File: src/rtl/pipelined_csel_adder.sv
// pipelined_csel_adder: carry-select adder/subtractor split into
// WIDTH/(BLOCK*BPS) registered stages with valid/ready flow control.
module pipelined_csel_adder #(
  parameter int WIDTH = 32,
  parameter int BLOCK = 4,
  parameter int BPS   = 2
) (
  input  logic             clk,
  input  logic             rst,
  input  logic [WIDTH-1:0] a,
  input  logic [WIDTH-1:0] b,
  input  logic             cin,
  input  logic             sub,
  input  logic             in_valid,
  output logic             in_ready,
  output logic [WIDTH-1:0] sum,
  output logic             cout,
  output logic             overflow,
  output logic             zero,
  output logic             out_valid,
  input  logic             out_ready
);

  localparam int S = BLOCK * BPS;
  localparam int L = WIDTH / S;

  if ((WIDTH % S) != 0 || WIDTH < S) begin : g_bad_width
    $error("WIDTH must be a non-zero multiple of BLOCK*BPS");
  end

  // One stage slice: block 0 ripples, later blocks pick a
  // precomputed cin=0 / cin=1 result by the previous block carry.
  function automatic logic [S:0] csel(
    input logic [S-1:0] x,
    input logic [S-1:0] y,
    input logic         ci
  );
    logic [S-1:0] s;
    logic         c;
    logic [BLOCK:0] r0;
    logic [BLOCK:0] r1;
    s = '0;
    c = ci;
    for (int j = 0; j < BPS; j++) begin
      r0 = {1'b0, x[j*BLOCK +: BLOCK]}
         + {1'b0, y[j*BLOCK +: BLOCK]}
         + {{BLOCK{1'b0}}, (j == 0) ? c : 1'b0};
      r1 = {1'b0, x[j*BLOCK +: BLOCK]}
         + {1'b0, y[j*BLOCK +: BLOCK]}
         + {{BLOCK{1'b0}}, 1'b1};
      if (j == 0 || !c) begin
        s[j*BLOCK +: BLOCK] = r0[BLOCK-1:0];
        c = r0[BLOCK];
      end else begin
        s[j*BLOCK +: BLOCK] = r1[BLOCK-1:0];
        c = r1[BLOCK];
      end
    end
    return {c, s};
  endfunction

  logic stall;
  logic en;

  // Back-pressure: a held output freezes the whole pipe.
  always_comb begin
    stall    = out_valid && !out_ready;
    en       = !stall;
    in_ready = rst || !stall;
  end

  for (genvar k = 0; k < L; k++) begin : g_stg
    localparam int IW = WIDTH - k*S;

    logic [IW-1:0]      a_i;
    logic [IW-1:0]      bp_i;
    logic               c_i;
    logic               v_i;
    logic [S:0]         r;
    logic [(k+1)*S-1:0] s_d;
    logic [(k+1)*S-1:0] s_q;
    logic               c_d;
    logic               c_q;
    logic               v_d;
    logic               v_q;

    if (k == 0) begin : g_in
      // Effective operands: subtract is a + ~b + 1.
      always_comb begin
        a_i  = a;
        bp_i = sub ? ~b : b;
        c_i  = sub | cin;
        v_i  = in_valid && !rst;
      end
    end else begin : g_in
      // Pick up the skewed operands and carry of the prior stage.
      always_comb begin
        a_i  = g_stg[k-1].g_sk.a_q;
        bp_i = g_stg[k-1].g_sk.bp_q;
        c_i  = g_stg[k-1].c_q;
        v_i  = g_stg[k-1].v_q;
      end
    end

    if (k == 0) begin : g_s
      // First slice starts the de-skewed sum.
      always_comb s_d = r[S-1:0];
    end else begin : g_s
      // Append this slice above the already-resolved bits.
      always_comb s_d = {r[S-1:0], g_stg[k-1].s_q};
    end

    // Resolve this stage's S bits.
    always_comb begin
      r   = csel(a_i[S-1:0], bp_i[S-1:0], c_i);
      c_d = r[S];
      v_d = v_i;
    end

    // Stage carry, valid and partial sum.
    always_ff @(posedge clk) begin
      if (rst) begin
        v_q <= 1'b0;
        c_q <= 1'b0;
        s_q <= '0;
      end else if (en) begin
        v_q <= v_d;
        c_q <= c_d;
        s_q <= s_d;
      end
    end

    if (k < L-1) begin : g_sk
      logic [IW-S-1:0] a_d;
      logic [IW-S-1:0] a_q;
      logic [IW-S-1:0] bp_d;
      logic [IW-S-1:0] bp_q;

      // Unresolved operand bits ride along.
      always_comb begin
        a_d  = a_i[IW-1:S];
        bp_d = bp_i[IW-1:S];
      end

      // Skew registers for the upper operand bits.
      always_ff @(posedge clk) begin
        if (rst) begin
          a_q  <= '0;
          bp_q <= '0;
        end else if (en) begin
          a_q  <= a_d;
          bp_q <= bp_d;
        end
      end
    end else begin : g_fl
      logic ov_d;
      logic ov_q;
      logic z_d;
      logic z_q;

      // Flags come from the top slice and the full sum.
      always_comb begin
        ov_d = (a_i[IW-1] == bp_i[IW-1])
            && (r[S-1] != a_i[IW-1]);
        z_d  = (s_d == '0);
      end

      // Registered flags; zero resets high with sum at 0.
      always_ff @(posedge clk) begin
        if (rst) begin
          ov_q <= 1'b0;
          z_q  <= 1'b1;
        end else if (en) begin
          ov_q <= ov_d;
          z_q  <= z_d;
        end
      end

      assign sum       = s_q;
      assign cout      = c_q;
      assign overflow  = ov_q;
      assign zero      = z_q;
      assign out_valid = v_q;
    end
  end

endmodule

File: config.mk
export PLATFORM = ihp-sg13g2
export DESIGN_NAME = pipelined_csel_adder
export DESIGN_NICKNAME = d
export VERILOG_FILES = /design/src/rtl/pipelined_csel_adder.sv
export SDC_FILE = /design/constraint.sdc
export NUM_CORES = 1
export LEC_CHECK = 0
export BUFFER_PORTS_ARGS = -buffer_cell sg13g2_buf_2
export CAP_MARGIN = 10
export CORE_UTILIZATION = 50
export DETAILED_ROUTE_END_ITERATION = 8
export PLACE_DENSITY = 0.71
export SYNTH_ARGS = -nofsm -noshare
export SYNTH_HDL_FRONTEND = slang
export SYNTH_SLANG_ARGS = --single-unit
File: constraint.sdc
create_clock -name clk -period 3.05 [get_ports clk]
set_clock_uncertainty 0.1 [all_clocks]
set_input_delay 0.1525 -clock clk [delete_from_list [all_inputs] [get_ports clk]]
set_output_delay 0.1525 -clock clk [all_outputs]
set_load 0.01 [all_outputs]
File: ihp-sg13g2_excerpts/config.mk
# From ihp-sg13g2/config.mk (excerpt)
# A value set with ?= is a default, which the design's own settings replace.
export DONT_USE_CELLS += \
sg13g2_lgcp_1 \
sg13g2_sighold \
sg13g2_slgcp_1 \
sg13g2_dfrbp_2
export MIN_ROUTING_LAYER    ?= Metal2
export MAX_ROUTING_LAYER    ?= Metal5
File: ihp-sg13g2_excerpts/tech.lef
# From ihp-sg13g2/lef/sg13g2_tech.lef (excerpt)
LAYER Metal2
  TYPE ROUTING ;
  DIRECTION VERTICAL ;
  PITCH 0.48 ;
  WIDTH 0.20 ;
END Metal2
LAYER Metal3
  TYPE ROUTING ;
  DIRECTION HORIZONTAL ;
  PITCH 0.42 ;
  WIDTH 0.20 ;
END Metal3
LAYER Metal4
  TYPE ROUTING ;
  DIRECTION VERTICAL ;
  PITCH 0.48 ;
  WIDTH 0.20 ;
END Metal4
LAYER Metal5
  TYPE ROUTING ;
  DIRECTION HORIZONTAL ;
  PITCH 0.42 ;
  WIDTH 0.20 ;
END Metal5
# From ihp-sg13g2/lef/sg13g2_stdcell.lef (excerpt)
SITE CoreSite
  CLASS CORE ;
  SIZE 0.48 BY 3.78 ;
END CoreSite
File: ihp-sg13g2_excerpts/setRC.tcl
# From ihp-sg13g2/setRC.tcl (excerpt)
# kohm/um and pF/um, for estimates until the routed wires are extracted.
set_layer_rc -layer Metal2 -resistance 2.53519E-03 -capacitance 1.69121E-04
set_layer_rc -layer Metal3 -resistance 1.54329E-03 -capacitance 1.82832E-04
set_layer_rc -layer Metal4 -resistance 6.31424E-04 -capacitance 1.66454E-04
set_layer_rc -layer Metal5 -resistance 6.84051E-04 -capacitance 8.57431E-05
set_wire_rc -signal -resistance 2.07259E-03 -capacitance 1.73072E-04
set_wire_rc -clock -resistance 2.48603E-03 -capacitance 1.44812E-04
File: ihp-sg13g2_excerpts/cells.lib
/* An excerpt, not the whole library; the values are those that the flow read. Cells: for some kinds
   of gate, the type with the most total area after synthesis (run 1). Some cells of the worst setup
   path after layout (run 1) are included. Delay tables are given for some arcs of that path, cut to
   the rows and columns near its slews and loads. Where several tables fit an arc's edges, the
   slowest sets its delay; tables that set no delay on this path are left out. Everything else is
   left out. */
/* ihp-sg13g2/lib/sg13g2_stdcell_typ_1p20V_25C.lib */
library (sg13g2_stdcell_typ_1p20V_25C) {
  delay_model : table_lookup;
  capacitive_load_unit (1,pf);
  leakage_power_unit : "1pW";
  time_unit : "1ns";
  voltage_unit : "1V";
  nom_temperature : 25;
  nom_voltage : 1.2;
  operating_conditions (sg13g2_stdcell_typ_1p20V_25C) {
    process : 1;
    temperature : 25;
    voltage : 1.2;
  }
  lu_table_template (TIMING_DELAY_7x7ds1) {
    variable_1 : input_net_transition;
    variable_2 : total_output_net_capacitance;
  }
  cell (sg13g2_a21oi_1) {
    area : 9.072;
    cell_leakage_power : 114.477;
    pin (Y) {
      direction : "output";
      function : "!((A1*A2)+B1)";
      max_capacitance : 0.3;
      timing () {
        related_pin : "A2";
        timing_sense : negative_unate;
        timing_type : combinational;
        cell_rise (TIMING_DELAY_7x7ds1) {
          index_1 ("0.0186, 0.0966");
          index_2 ("0.001, 0.0234");
          values ( \
            "0.0549455, 0.186451", \
            "0.0831245, 0.219637" \
          );
        }
      }
    }
    pin (A1) {
      direction : "input";
      capacitance : 0.00301392;
    }
    pin (A2) {
      direction : "input";
      capacitance : 0.00304949;
    }
    pin (B1) {
      direction : "input";
      capacitance : 0.00287829;
    }
  }
  cell (sg13g2_a221oi_1) {
    area : 14.5152;
    pin (Y) {
      direction : "output";
      function : "!((A1*A2)+(B1*B2)+C1)";
      max_capacitance : 0.3;
      timing () {
        related_pin : "A2";
        timing_sense : negative_unate;
        timing_type : combinational;
        when : "(A1 * B1 * !B2 * !C1)";
        cell_rise (TIMING_DELAY_7x7ds1) {
          index_1 ("0.0186, 0.0966");
          index_2 ("0.0234, 0.039, 0.0648");
          values ( \
            "0.318279, 0.455509, 0.682144", \
            "0.349803, 0.48724, 0.714417" \
          );
        }
      }
      timing () {
        related_pin : "B1";
        timing_sense : negative_unate;
        timing_type : combinational;
        when : "(A1 * !A2 * B2 * !C1)";
        cell_fall (TIMING_DELAY_7x7ds1) {
          index_1 ("0.0966, 0.174, 0.3294, 0.6408");
          index_2 ("0.001, 0.0234");
          values ( \
            "0.0772352, 0.182867", \
            "0.0973099, 0.22022", \
            "0.125271, 0.279726", \
            "0.164035, 0.369101" \
          );
        }
      }
    }
    pin (A1) {
      direction : "input";
      capacitance : 0.00296655;
    }
    pin (A2) {
      direction : "input";
      capacitance : 0.00300247;
    }
    pin (B1) {
      direction : "input";
      capacitance : 0.00292453;
    }
    pin (B2) {
      direction : "input";
      capacitance : 0.00302059;
    }
    pin (C1) {
      direction : "input";
      capacitance : 0.0028559;
    }
  }
  cell (sg13g2_and4_1) {
    area : 14.5152;
    pin (X) {
      direction : "output";
      function : "(A*B*C*D)";
      max_capacitance : 0.3;
      timing () {
        related_pin : "D";
        timing_sense : positive_unate;
        timing_type : combinational;
        cell_fall (TIMING_DELAY_7x7ds1) {
          index_1 ("0.0186, 0.0966, 0.174");
          index_2 ("0.001, 0.0234");
          values ( \
            "0.0755129, 0.13527", \
            "0.115428, 0.175677", \
            "0.143619, 0.205319" \
          );
        }
      }
    }
    pin (A) {
      direction : "input";
      capacitance : 0.00236977;
    }
    pin (B) {
      direction : "input";
      capacitance : 0.00249579;
    }
    pin (C) {
      direction : "input";
      capacitance : 0.00249119;
    }
    pin (D) {
      direction : "input";
      capacitance : 0.00249915;
    }
  }
  cell (sg13g2_dfrbpq_1) {
    area : 48.9888;
    cell_leakage_power : 510.516;
    pin (Q) {
      direction : "output";
      function : "IQ";
      max_capacitance : 0.3;
      timing () {
        related_pin : "CLK";
        timing_sense : non_unate;
        timing_type : rising_edge;
        cell_rise (TIMING_DELAY_7x7ds1) {
          index_1 ("0.0186, 0.0966");
          index_2 ("0.0234, 0.039");
          values ( \
            "0.221556, 0.264872", \
            "0.259702, 0.303134" \
          );
        }
      }
    }
    pin (CLK) {
      direction : "input";
      capacitance : 0.00276968;
    }
    pin (D) {
      direction : "input";
      capacitance : 0.00141962;
    }
    pin (RESET_B) {
      direction : "input";
      capacitance : 0.00508666;
    }
    ff (IQ,IQN) {
      clear : "RESET_B'";
      clocked_on : "CLK";
      next_state : "D";
    }
  }
  cell (sg13g2_nand2_1) {
    area : 7.2576;
    cell_leakage_power : 81.2456;
    pin (Y) {
      direction : "output";
      function : "!(A*B)";
      max_capacitance : 0.3;
      timing () {
        related_pin : "B";
        timing_sense : negative_unate;
        timing_type : combinational;
        cell_fall (TIMING_DELAY_7x7ds1) {
          index_1 ("0.3294, 0.6408");
          index_2 ("0.001, 0.0234, 0.039");
          values ( \
            "0.0923331, 0.247586, 0.323694", \
            "0.116725, 0.327295, 0.421046" \
          );
        }
      }
    }
    pin (A) {
      direction : "input";
      capacitance : 0.00288593;
    }
    pin (B) {
      direction : "input";
      capacitance : 0.00297812;
    }
  }
  cell (sg13g2_nor2_1) {
    area : 7.2576;
    cell_leakage_power : 82.9235;
    pin (Y) {
      direction : "output";
      function : "!(A+B)";
      max_capacitance : 0.3;
    }
    pin (A) {
      direction : "input";
      capacitance : 0.00304068;
    }
    pin (B) {
      direction : "input";
      capacitance : 0.00291906;
    }
  }
  cell (sg13g2_nor4_1) {
    area : 10.8864;
    pin (Y) {
      direction : "output";
      function : "!(A+B+C+D)";
      max_capacitance : 0.3;
      timing () {
        related_pin : "B";
        timing_sense : negative_unate;
        timing_type : combinational;
        cell_rise (TIMING_DELAY_7x7ds1) {
          index_1 ("0.0186, 0.0966");
          index_2 ("0.001, 0.0234");
          values ( \
            "0.110973, 0.377816", \
            "0.136035, 0.404107" \
          );
        }
      }
    }
    pin (A) {
      direction : "input";
      capacitance : 0.00298675;
    }
    pin (B) {
      direction : "input";
      capacitance : 0.003003;
    }
    pin (C) {
      direction : "input";
      capacitance : 0.00297233;
    }
    pin (D) {
      direction : "input";
      capacitance : 0.00283259;
    }
  }
}
# Cells and area after synthesis (run 1), for the excerpt's cell types
[synth_cell_usage]
columns = ["cell", "count", "area_um2"]
rows = [
  ["dfrbpq_1", 186, 9111.9],
  ["nand2_1", 299, 2170.0],
  ["a21oi_1", 157, 1424.3],
  ["nor2_1", 112, 812.9],
  ["a221oi_1", 10, 145.2],
  ["nor4_1", 8, 87.1],
  ["and4_1", 4, 58.1],
  ["other types (29)", 381, 4020.4],
  ["total", 1157, 17829.8],
]

# Cell delays on the worst setup path of the routed design (run 1)
# With extracted wires. A load is pins plus wire; the timer also models wire resistance, so a delay can differ from the table's value at that load.
[layout_launch]
kind = "register to register"
launch_clock_arrival_ns = 0.3713
[layout_path_arcs]
columns = ["cell", "pins", "edge_in_out", "input_wire_delay_ns", "input_slew_ns", "fanout", "output_load_pF", "cell_delay_ns"]
rows = [
  ["dfrbpq_1", "CLK -> Q", "rise -> rise", 0.0000, 0.0283, 6, 0.0294, 0.2428],
  ["a22oi_1", "A2 -> Y", "rise -> fall", 0.0003, 0.1249, 2, 0.0083, 0.1208],
  ["a21oi_1", "A2 -> Y", "fall -> rise", 0.0001, 0.0864, 3, 0.0186, 0.1860],
  ["a221oi_1", "B1 -> Y", "rise -> fall", 0.0002, 0.1768, 1, 0.0036, 0.1119],
  ["a221oi_1", "A2 -> Y", "fall -> rise", 0.0000, 0.0894, 6, 0.0306, 0.4098],
  ["nand2_1", "B -> Y", "rise -> fall", 0.0005, 0.4318, 2, 0.0075, 0.1507],
  ["and4_1", "D -> X", "fall -> fall", 0.0000, 0.1013, 1, 0.0035, 0.1240],
  ["nor4_1", "B -> Y", "fall -> rise", 0.0000, 0.0280, 1, 0.0040, 0.1498],
]
[layout_capture]
t_arrival_ns = 1.8684
t_required_ns = 3.1730
slack_ns = 1.3047

==> summary.md, run 1 <==
| Metric | Value |
|---|---|
| Status | `finished with violations` |
| Failing checks | `fanout limit` |
| Synth Flop Type | `dfrbpq_1` |
| Cell family with most CP delay | `compound AO/OA/AOI/OAI gates` |
| Vias per inst | `5.38` |
| RSZ-0062 raised after global routing | `false` |
| Reg clk slew, reported paths | `0.03 ns` |
| First-pass GRT wire length | `about 53 mm` |
| Seq/Total Area, Yosys | `between 50% and 60%` |
| Clk Latency, worst-skew pair | `approximately 0.37 ns` |
| Post-layout nets | `~1,600` |
| Final ANT Viol Nets | `0` |
| Placer Congestion | `~0.5` |
| DRC | `0` |
| Area occupied by multi-input gates | `~8000 µm²` |
| Final Util | `between 60 and 70%` |
| DRT iter0 DRCs | `420` |
| Min Hold Slack | `0.0830 ns` |
| CP arrival | `roughly 1.9 ns` |
| CP max stage delay | `approximately 0.41 ns` |
| Lkg Pwr | `roughly 0.9 µW` |
| Port buffer count | `roughly 110` |
| Critical path data required time | `between 3 and 4 ns` |
| Clk sink count | `around 190` |
| Antenna violations before repair | `0` |
| Tcrit/Tclk final | `a little under three fifths` |
| Row count | `49` |
| WL Metal4 | `a little over 600 µm` |
| WL Metal2 | `approximately 18 mm` |
| Total number of vias | `8,347` |
| Sequence of cells on the critical path | `a22oi_1 -> a21oi_1 -> a221oi_1 -> a221oi_1 -> nand2_1 -> and4_1 -> nor4_1` |
| Worst-path maximum fanout | `6` |
| # resized after CTS | `0` |
| GRT Resource Usage Total | `roughly 8.6%` |
| IO Pins | `between 100 and 150` |
| Die width | `roughly 220 µm` |
| Metal3 WL | `between 10 and 15 mm` |
| Area Growth Syn to Fin | `25.4%` |
| Yosys cell types | `36` |
| Die Ht | `between 200 and 250 µm` |
| Slowest CP cell | `a221oi_1` |
| DIE AREA | `about 50,000 µm²` |
| CTS Buffer Depth | `3` |
| Max-fanout violation count | `1` |
| Critical path class | `flop to flop` |
| Startpoint Class | `flop` |
| CTS Root Buffer Type | `buf_8` |
| Worst VDD drop | `0.00590 V` |
| Ratio of cells with drive above 1 in the final layout | `10.6%` |
| Mapped Cells | `around 1,200` |
| CP endpoint kind | `flop` |
| Post-Syn Area | `approximately 18,000 µm²` |
| Relative slew slack | `between 80% and 90%` |
| Inserted Clock Buffers | `49` |
| Largest net degree at the start of global routing | `17` |
| Routed len/inst | `roughly 21 µm` |
| Final wirelength | `between 30 and 40 mm` |
| CTS tree | `done` |
| GR Overflow Total | `0` |
| Fmax | `~570 MHz` |
| Yosys synthesis warning count | `1` |
| Slew Viols, Final | `0` |
| # diodes | `0` |
| Post-CTS Setup Repair Bufs | `0` |
| Core ar. | `between 30,000 and 40,000 µm²` |
| H-tree depth | `5` |
| Initial DRT Pass Iterations | `4` |
| Seq cells post-synth | `186` |
| MaxCap Viol Count | `0` |
| Worst Hold Class | `input port to flop` |
| CP Buf/Inv Count | `0` |
| Post-DP HPWL | `~24 mm` |
| FF+latch area | `just over 9000 µm²` |
| Least-Margin Pin Slew | `0.432 ns` |
| Slack of the critical path | `about 1.3 ns` |
| Final setup viols | `0` |
| Mean Syn Cell Area | `about 15 µm²` |
| Sum Neg Setup Slack | `0 ns` |
| Power per cell area | `around 280 nW/µm²` |
| Vias in the first global route | `between 8,000 and 9,000` |
| Minimum clock period | `between 1.5 and 2 ns` |
| Well Taps | `0` |
| Initial Util | `about half` |
| Dpl ws | `1.30 ns` |
| Layout fillers | `1,818` |
| Hold Fails Final Rpt | `0` |
| Cell mode on critical path | `a221oi_1` |
[synth_stat cells (2+ instances only)]
cell type / count / area share (%)
buf_8: 3 / 0.40
nor3_1: 57 / 2.9
nor4_2: 2 / 0.24
inv_1: 11 / 0.34
xnor2_1: 52 / 4.2
and4_1: 4 / 0.33
nor2b_1: 13 / 0.66
nor4_1: 8 / 0.49
nand2b_1: 8 / 0.41
nor2_1: 112 / 4.6
a221oi_1: 10 / 0.81
and2_1: 5 / 0.25
nand3_1: 17 / 0.86
and3_1: 2 / 0.14
a21oi_1: 157 / 8.0
buf_1: 80 / 3.3
mux2_1: 4 / 0.41
buf_16: 2 / 0.51
dfrbpq_1: 186 / 51
or2_1: 4 / 0.20
nand2_1: 299 / 12
a21o_1: 7 / 0.50
xor2_1: 36 / 2.9
o21ai_1: 45 / 2.3
buf_2: 14 / 0.71
a22oi_1: 9 / 0.55
[state kept, by name, indices dropped and copies added, names as in the netlist]
register and count:
g_stg.c_q 3, cout 1, overflow 1, zero 1
g_stg.v_q 3, g_stg.g_sk.a_q 48, g_stg.s_q 48, out_valid 1
g_stg.g_sk.bp_q 48, sum 32
[cells by family (layout without fill, tap and decap cells)]
family	after synthesis	count (layout)	share of synthesized area (%)
AO/OA/AOI/OAI	229	229	12.2
buffers and inverters	110	320	5.21
XOR/XNOR	88	88	7.16
AND/OR/NAND/NOR	538	538	23.7
multiplexers	5	5	0.519
other	1	186	0.0407
flip-flops	186	186	51.1
[cells in the final DEF (no fill, tap or decap), drive strengths merged, types with 13 or more instances in the layout]
cell type,instances
dlygate4sd3,53
dfrbpq,186
xnor2,52
a21oi,158
nor2b,13
nand3,17
inv,17
tiehi,186
nor3,58
nand2,300
o21ai,45
xor2,36
nor2,112
buf,250
[area by class of cell]
class,count,area share (%)
Clock buffer,49,6.73
Clock inverter,6,0.146
Inverter,11,0.268
Multi-Input combinational cell,860,34.8
Sequential cell,186,40.7
Tie cell,186,6.04
Timing Repair Buffer,254,11.3
[metrics by stage]
step                      area [µm²]  instances  total power (µW)
after floorplan                19200       1342              3850
after global placement         20000       1444              3970
after detailed placement       20000       1444              3980
after CTS                      22400       1552              6340
after global routing           22400       1552              6510
final                          22400       1552              6310
[final timing paths]
kind	slack, ns	cells after the start	startpoint	endpoint
worst min-delay path	0.08	4	a[3]	g_stg[0].s_q[5]
worst max-delay path	1.30	7	g_stg[2].g_sk.a_q[0]	sum[30]
worst min register to register	0.19	2	sum[5]	sum[5]
worst max register to register	1.30	7	g_stg[2].g_sk.a_q[0]	sum[30]
[where the power goes]
group          switching [µW]  total [µW]  internal (µW)
Clock                     751        2310           1560
Sequential               71.9        3550           3480
Combinational             237         445            208
Total                    1060        6310           5250
[worst min-delay path: stages]
cell	delay [ns]
buf_2	0.10
nand3_1	0.06
and4_1	0.16
nor3_1	0.04
[routing by layer]
metal	part of all wire, %	GRT usage (%)	up-vias
Metal1	-	-	4566
Metal2	56	22.4	3669
Metal3	42	13.0	112
Metal4	1.9	0.0347	0
Metal5	0	0	-
[repair_timing]
action	in CTS	in global routing
setup endpoints to repair	0	0
endpoints found under the hold margin	57	0
hold buffers	53	0
No activity file was read; power rests on OpenSTA's default activity.
==> run 2, diff against run 1 <==
- PLACE_DENSITY: 0.71 -> 0.74
- clock period: 3.05 -> 1.4 ns (I/O delays scaled with it)
==> run 2 against run 1 <==
Effect of this change:
- the flow finishes with violations (fanout limit, setup timing)
- utilization grew 2.3 points
- critical path type unchanged
- critical endpoint is now zero
- sequential share of layout area fell by 1.4 points
- total power rose by 120%
- wire length rose by 3.5%
- largest cell class unchanged
- non-clock buffer count up 68
==> summary.md, run 2 (synthesis gave the netlist of run 1 again) <==
| Metric | Value |
|---|---|
| H-tree depth | `5 (unchanged)` |
| Final ANT Viol Nets | `0 (unchanged)` |
| Worst VDD drop | `0.00919 V (+56%)` |
| R2R Path Start | `g_stg[2].g_sk.a_q[0]` |
| Initial DRT Pass Iterations | `4 (unchanged)` |
| Vias per inst | `5.30 (-1.5%)` |
| Post-DP HPWL | `25.3 mm (+3.5%)` |
| Startpoint Class | `flop` |
| Relative slew slack | `88.6% (+5.8 points)` |
| Slowest CP cell | `dfrbpq_2` |
| Least-Margin Pin Slew | `0.287 ns (-0.145 ns)` |
| Power per cell area | `599 nW/µm² (+110%)` |
| Core ar. | `34,900 µm² (unchanged)` |
| Antenna violations before repair | `0 (unchanged)` |
| DRT iter0 DRCs | `479 (+14%)` |
| Die Ht | `224 µm (unchanged)` |
| Die width | `224 µm (unchanged)` |
| Area Growth Syn to Fin | `29.9%` |
| WL Metal4 | `400 µm (-36%)` |
| DIE AREA | `50,100 µm² (unchanged)` |
| Critical Path Sink | `zero` |
| MaxCap Viol Count | `0 (unchanged)` |
| Fmax | `707 MHz (+23%)` |
| Minimum clock period | `1.41 ns (-0.330 ns)` |
| Metal3 WL | `14.1 mm (+3.8%)` |
| CP endpoint kind | `flop` |
| Cell mode on critical path | `buf_1` |
| Sequence of cells on the critical path | `a22oi_1 -> a21oi_2 -> buf_1 -> buf_1 -> buf_1 -> xnor2_1 -> nand2b_1 -> or4_1 -> o21ai_1` |
| Clk Latency, worst-skew pair | `0.37 ns (about the same)` |
| Initial Util | `51.2% (unchanged)` |
| Row count | `49 (unchanged)` |
| Placer Congestion | `0.490 (-0.81%)` |
| Largest net degree at the start of global routing | `17 (unchanged)` |
| RR Endpoint | `zero` |
| CP arrival | `1.56 ns (-0.31 ns)` |
| Final wirelength | `33.2 mm (+3.5%)` |
| Clk sink count | `186 (unchanged)` |
| Flop-to-flop setup slack | `-0.01 ns (-1.32 ns)` |
| CTS tree | `done` |
| Inserted Clock Buffers | `49 (unchanged)` |
| Total number of vias | `8,585 (+2.9%)` |
| CP max stage delay | `0.20 ns (-0.21 ns)` |
| Critical path class | `flop to flop` |
| First-pass GRT wire length | `54.6 mm (+3.6%)` |
| Max-fanout violation count | `1 (unchanged)` |
| Well Taps | `0 (unchanged)` |
| DRC | `0 (unchanged)` |
| Area occupied by multi-input gates | `7880 µm² (+1.3%)` |
| Worst-path maximum fanout | `6 (unchanged)` |
| Vias in the first global route | `9,058 (+4.9%)` |
| Start point of the critical path | `g_stg[2].g_sk.a_q[0]` |
| Leading registers by flop count | `g_stg.g_sk.a_q x48, g_stg.g_sk.bp_q x48, g_stg.s_q x48` |
| Lkg Pwr | `0.881 µW (-2.3%)` |
| Reg clk slew, reported paths | `0.03 ns (about the same)` |
| Routed len/inst | `20.5 µm (-0.84%)` |
| IO Pins | `107 (unchanged)` |
| Commonest non-fill, non-tap cell in the layout | `nand2_1` |
| Layout fillers | `1,692 (-6.9%)` |
| Status | `finished with violations` |
| Final setup viols | `1 (+1)` |
| Slew Viols, Final | `0 (unchanged)` |
| Worst Hold Class | `input port to flop` |
| RSZ-0062 raised after global routing | `true` |
| Slack of the critical path | `-0.0149 ns (-1.32 ns)` |
| GRT Resource Usage Total | `8.87% (+0.28 points)` |
| Post-layout nets | `1,686 (+4.2%)` |
| Ratio of cells with drive above 1 in the final layout | `13.3% (+2.8 points)` |
| Port buffer count | `106 (unchanged)` |
| Hold Fails Final Rpt | `0 (unchanged)` |
| CTS Buffer Depth | `3 (unchanged)` |
| Tcrit/Tclk final | `101% (+44 points)` |
| Commonest non-fill, non-tap cells in the layout | `nand2_1 (297), tiehi (186), dfrbpq_1 (180)` |
| FF+latch area | `9120 µm² (+0.12%)` |
| WL Metal2 | `18.7 mm (+4.7%)` |
| Failing checks | `fanout limit, setup timing` |
| Critical path data required time | `1.54 ns (-1.63 ns)` |
| Design Power | `13,900 µW (+120%)` |
| # diodes | `0 (unchanged)` |
| CTS Root Buffer Type | `buf_8` |
| Reg2Reg Depth | `9 (+2)` |
| GR Overflow Total | `0 (unchanged)` |
| Final Util | `66.5% (+2.3 points)` |
-- run 2: changes by cell type in the layout (fill, tap and decap cells not counted), sizes merged --
cell | previous run | this run
buf | 250 | 312
dlygate4sd3 | 53 | 59
-- run 2: report_power, final --
part           internal [µW]  switching, µW  total (µW)
sequential              7580            143        7730
clock                   3400           1690        5100
combinational            502            546        1050
total                  11500           2380       13900
-- run 2: worst max-delay path: cells and delay by family, from the launching register on --
kind,cells,cell delay (ns)
AOI/OAI and AO/OA,3,0.33
and+or+nand+nor,2,0.30
buffers and inverters,3,0.23
DFF,1,0.20
xor gates and xnor gates,1,0.13
-- run 2: worst min-delay path by stage --
| stage | startpoint | end | slack (ns) | depth (start not counted) |
|---|---|---|---|---|
| 6_report | a[1] | g_stg[0].s_q[1] | 0.02 | 6 |
| 5_1_grt | a[1] | g_stg[0].s_q[1] | 0.05 | 6 |
| 4_1_cts | a[1] | g_stg[0].s_q[1] | 0.002 | 6 |
| 3_5_place_dp | a[28] | g_stg[0].g_sk.a_q[20] | 0.15 | 3 |
| 3_3_place_gp | a[11] | g_stg[0].g_sk.a_q[3] | 0.15 | 3 |
| 2_1_floorplan | a[8] | g_stg[0].g_sk.a_q[0] | 0.08 | 2 |
-- run 2: metal layers --
| metal | track usage (%) | vias to the layer above | share of wire (%) |
|---|---|---|---|
| Metal4 | 0 | 0 | 1.2 |
| Metal3 | 13.7 | 91 | 42 |
| Metal1 | - | 4702 | - |
| Metal5 | 0 | - | 0 |
| Metal2 | 22.8 | 3792 | 56 |
-- run 2: area by class of cell --
class | count | share of cell area [%]
Inverter | 11 | 0.258
Timing Repair Buffer | 322 | 13.9
Clock inverter | 6 | 0.141
Tie cell | 186 | 5.83
Clock buffer | 49 | 6.49
Multi-Input combinational cell | 860 | 34.0
Sequential cell | 186 | 39.4
-- run 2: timing repair --
item / CTS / global route
endpoints found under the setup margin: 9 / 27
pin swaps: 15 / 38
hold buffers: 59 / 0
resized for setup: 11 / 18
endpoints found under the hold margin: 71 / 0
setup buffers: 7 / 12
-- run 2: per-stage QoR --
step | setup slack (ns) | instances | area [µm²] | TNS [ns] | hold slack (ns)
3_3_place_gp | -0.00675 | 1486 | 20400 | -0.00675 | 0.147
5_1_grt | -0.0868 | 1620 | 23200 | -0.525 | 0.0489
4_1_cts | -0.00996 | 1608 | 23000 | -0.00996 | 0.00184
6_report | -0.0149 | 1620 | 23200 | -0.0149 | 0.0196
2_1_floorplan | 0.0272 | 1342 | 19200 | 0 | 0.0804
3_5_place_dp | -0.0423 | 1487 | 20400 | -0.114 | 0.148
==> run 3, diff against run 2 <==
- ABC_AREA: unset -> 1
- PLACE_DENSITY: 0.74 -> 0.8
==> run 3 against run 2 <==
Effect of this change:
- the run still ends with fanout limit, setup timing unresolved
- clock power decreased by 0.8%
- utilization grew 3.6 points
- sequential share of layout area increased by 3.0 points
- area after synthesis fell by 12%
- die area shrank 10%
- non-clock buffer count down 23
- final cell count fell by 11%
- sequential power is essentially flat
- via count decreased by 12%
- critical path depth increased by 3
- register-to-register slack got worse by 0.06 ns
- flip-flop and latch count unchanged
==> summary.md, run 3 <==
| Metric | Value |
|---|---|
| RSZ-0062 raised after global routing | `true` |
| Placer Congestion | `0.496 (+1.2%)` |
| Initial DRT Pass Iterations | `4 (unchanged)` |
| Mean Syn Cell Area | `16.6 µm² (+7.4%)` |
| Critical path class | `flop to flop` |
| Cell mode on critical path | `nand2_2` |
| Failing checks | `fanout limit, setup timing` |
| Leading registers by flop count | `g_stg.g_sk.a_q x48, g_stg.g_sk.bp_q x48, g_stg.s_q x48` |
| Core ar. | `30,700 µm² (-12%)` |
| GR Overflow Total | `0 (unchanged)` |
| CTS Root Buffer Type | `buf_8` |
| Slowest CP cell | `dfrbpq_2` |
| DRC | `0 (unchanged)` |
| Final ANT Viol Nets | `0 (unchanged)` |
| Hold Fails Final Rpt | `0 (unchanged)` |
| Startpoint Class | `flop` |
| Well Taps | `0 (unchanged)` |
| Vias per inst | `5.21 (-1.6%)` |
| CP max stage delay | `0.20 ns (about the same)` |
| Yosys synthesis warning count | `1 (unchanged)` |
| Top cells by instance count after synthesis | `nand2_1 (211), dfrbpq_1 (186), o21ai_1 (186)` |
| Post-Syn Area | `15,700 µm² (-12%)` |
| H-tree depth | `5 (unchanged)` |
| Area occupied by multi-input gates | `5680 µm² (-28%)` |
| DRT iter0 DRCs | `418 (-13%)` |
| Final wirelength | `31.8 mm (-4.3%)` |
| Flop-to-flop setup slack | `-0.07 ns (-0.06 ns)` |
| DIE AREA | `45,100 µm² (-10%)` |
| CP Buf/Inv Count | `4 (+1)` |
| Hold Path Origin | `a[0]` |
| RR Endpoint | `sum[31]` |
| GRT Resource Usage Total | `9.15% (+0.28 points)` |
| Antenna violations before repair | `0 (unchanged)` |
| Mapped Cells | `949 (-18%)` |
| IO Pins | `107 (unchanged)` |
| Worst Hold Class | `input port to flop` |
| Final std cells w/o fill | `1,442 (-11%)` |
| Layout fillers | `1,359 (-20%)` |
| Leading cell types by total area after synthesis | `dfrbpq_1 (58%), o21ai_1 (11%), nand2_1 (9.7%)` |
| CP endpoint kind | `flop` |
| Fmax | `680 MHz (-3.8%)` |
| Worst VDD drop | `0.00659 V (-28%)` |
| FF+latch area | `9130 µm² (about the same)` |
| Dpl ws | `-0.0397 ns (+0.00256 ns)` |
| Seq cells post-synth | `186 (unchanged)` |
| Commonest non-fill, non-tap cells in the layout | `nand2_1 (199), o21ai_1 (186), tiehi (186)` |
| Least-Margin Pin Slew | `0.278 ns (-0.00899 ns)` |
| Largest net degree at the start of global routing | `17 (unchanged)` |
| Final setup viols | `6 (+5)` |
| Clk sink count | `186 (unchanged)` |
| Row count | `46 (-6.1%)` |
| Ratio of cells with drive above 1 in the final layout | `17.3% (+3.9 points)` |
| Placed Cells | `1,295 (-13%)` |
| Cell with the most instances after synthesis | `nand2_1` |
| Minimum clock period | `1.47 ns (+0.0555 ns)` |
| Cell family with most CP delay | `buffers and inverters` |
| Vias in the first global route | `7,430 (-18%)` |
| Post-DP HPWL | `22.4 mm (-11%)` |
| CTS tree | `done` |
| Port buffer count | `106 (unchanged)` |
| Min Hold Slack | `0.0240 ns (+0.00447 ns)` |
| Status | `finished with violations` |
| Sequence of cells on the critical path | `xor2_1 -> inv_1 -> o21ai_1 -> buf_1 -> nand2_2 -> nand2_2 -> xor2_1 -> inv_1 -> nand2_2 -> nand2_2 -> buf_2 -> o21ai_1` |
| Relative slew slack | `88.9% (+0.36 points)` |
| Power per cell area | `646 nW/µm² (+7.9%)` |
| # diodes | `0 (unchanged)` |
| Lkg Pwr | `0.741 µW (-16%)` |
| Yosys cell types | `27 (-25%)` |
| Die width | `212 µm (-5.2%)` |
| Area Growth Syn to Fin | `37.0%` |
| Total number of vias | `7,516 (-12%)` |
| Hold worst-path end | `g_stg[0].s_q[1]` |
| Tcrit/Tclk final | `105% (+4.0 points)` |
| Top cell type's share of synthesized area | `58.0% (+6.9 points)` |
| Reg2Reg Depth | `12 (+3)` |
| First-pass GRT wire length | `48.0 mm (-12%)` |
| CTS Buffer Depth | `3 (unchanged)` |
| Die Ht | `212 µm (-5.2%)` |
| MaxCap Viol Count | `0 (unchanged)` |
| Seq/Total Area, Yosys | `58.0% (+6.9 points)` |
| Synth area leader | `dfrbpq_1` |
| Post-layout nets | `1,508 (-11%)` |
| Slack of the critical path | `-0.0704 ns (-0.0555 ns)` |
| Routed len/inst | `22.1 µm (+7.6%)` |
| CP arrival | `1.61 ns (+0.05 ns)` |
| Clk Latency, worst-skew pair | `0.37 ns (about the same)` |
| Reg clk slew, reported paths | `0.03 ns (about the same)` |
| Initial Util | `51.2% (about the same)` |
| R2R Path Start | `g_stg[2].g_sk.a_q[5]` |
| Commonest non-fill, non-tap cell in the layout | `nand2_1` |
| Synth Flop Type | `dfrbpq_1` |
| Slew Viols, Final | `0 (unchanged)` |
| Sum Neg Setup Slack | `-0.243 ns (-0.229 ns)` |
| Hold Path Stages | `6 (unchanged)` |
| Max-fanout violation count | `1 (unchanged)` |
| Worst-path maximum fanout | `3 (-3)` |
| Critical path data required time | `1.54 ns (about the same)` |
| Inserted Clock Buffers | `49 (unchanged)` |
## run 3: metal layers
layer | wire length, µm | GRT usage, %
Metal2 | 17600 | 24.1
Metal3 | 12900 | 13.5
Metal4 | 1340 | 0.196
Metal5 | 0 | 0
## run 3: tightest hold or removal path, delay by kind of cell
kind | cells | cell delay (ns)
AO/OA/AOI/OAI | 2 | 0.12
XOR/XNOR | 1 | 0.11
buffers and inverters | 2 | 0.11
AND/OR/NAND/NOR | 1 | 0.05
## run 3: where the power goes
part	internal (µW)	switching [µW]	total, µW
Sequential	7630	126	7760
Combinational	500	587	1090
Clock	3400	1660	5060
Total	11500	2370	13900
## run 3: per-stage QoR
stage | instance area [µm²] | utilization, % | power, µW
global route | 21500 | 70.1 | 14300
finish | 21500 | 70.1 | 13900
CTS | 21300 | 69.3 | 13900
floorplan | 17100 | - | 8370
detailed placement | 18600 | 60.6 | 8710
global placement | 18600 | 60.6 | 8660
## run 3: repair_timing
item | CTS | global route
hold buffers | 61 | 0
endpoints found under the setup margin | 6 | 50
gates resized for setup | 9 | 37
pin swaps | 7 | 24
hold endpoints to repair | 58 | 0
setup buffers | 15 | 19
## run 3: layout make-up
class                           count  share of cell area [%]
Tie cell                          186                    6.27
Clock inverter                      6                   0.152
Clock buffer                       49                    6.99
Multi-Input combinational cell    599                    26.4
Timing Repair Buffer              299                    14.8
Inverter                          117                    2.98
Sequential cell                   186                    42.4
## run 3: cells by family (layout without fill, tap and decap cells)
logic type	count (synthesis)	count (layout)	share of synthesized area, %
and+or+nand+nor	294	294	14.8
AOI/OAI and AO/OA	224	224	13.2
DFF	186	186	58.0
buffers and inverters	163	471	6.49
xor gates and xnor gates	81	81	7.48
other	1	186	0.0462
## run 3: how the worst max path moves through the flow
stage                     startpoint          endpoint  slack [ns]  cells after the start
5_1_grt         g_stg[2].g_sk.a_q[0]              zero       -0.18                     15
3_3_place_gp         g_stg[2].s_q[5]              zero      -0.002                      9
2_1_floorplan  g_stg[1].g_sk.bp_q[0]  g_stg[2].s_q[23]        0.05                     14
6_report        g_stg[2].g_sk.a_q[5]           sum[31]       -0.07                     12
4_1_cts         g_stg[2].g_sk.a_q[5]          overflow      -0.008                     13
3_5_place_dp                     sub      g_stg[0].c_q       -0.04                     13
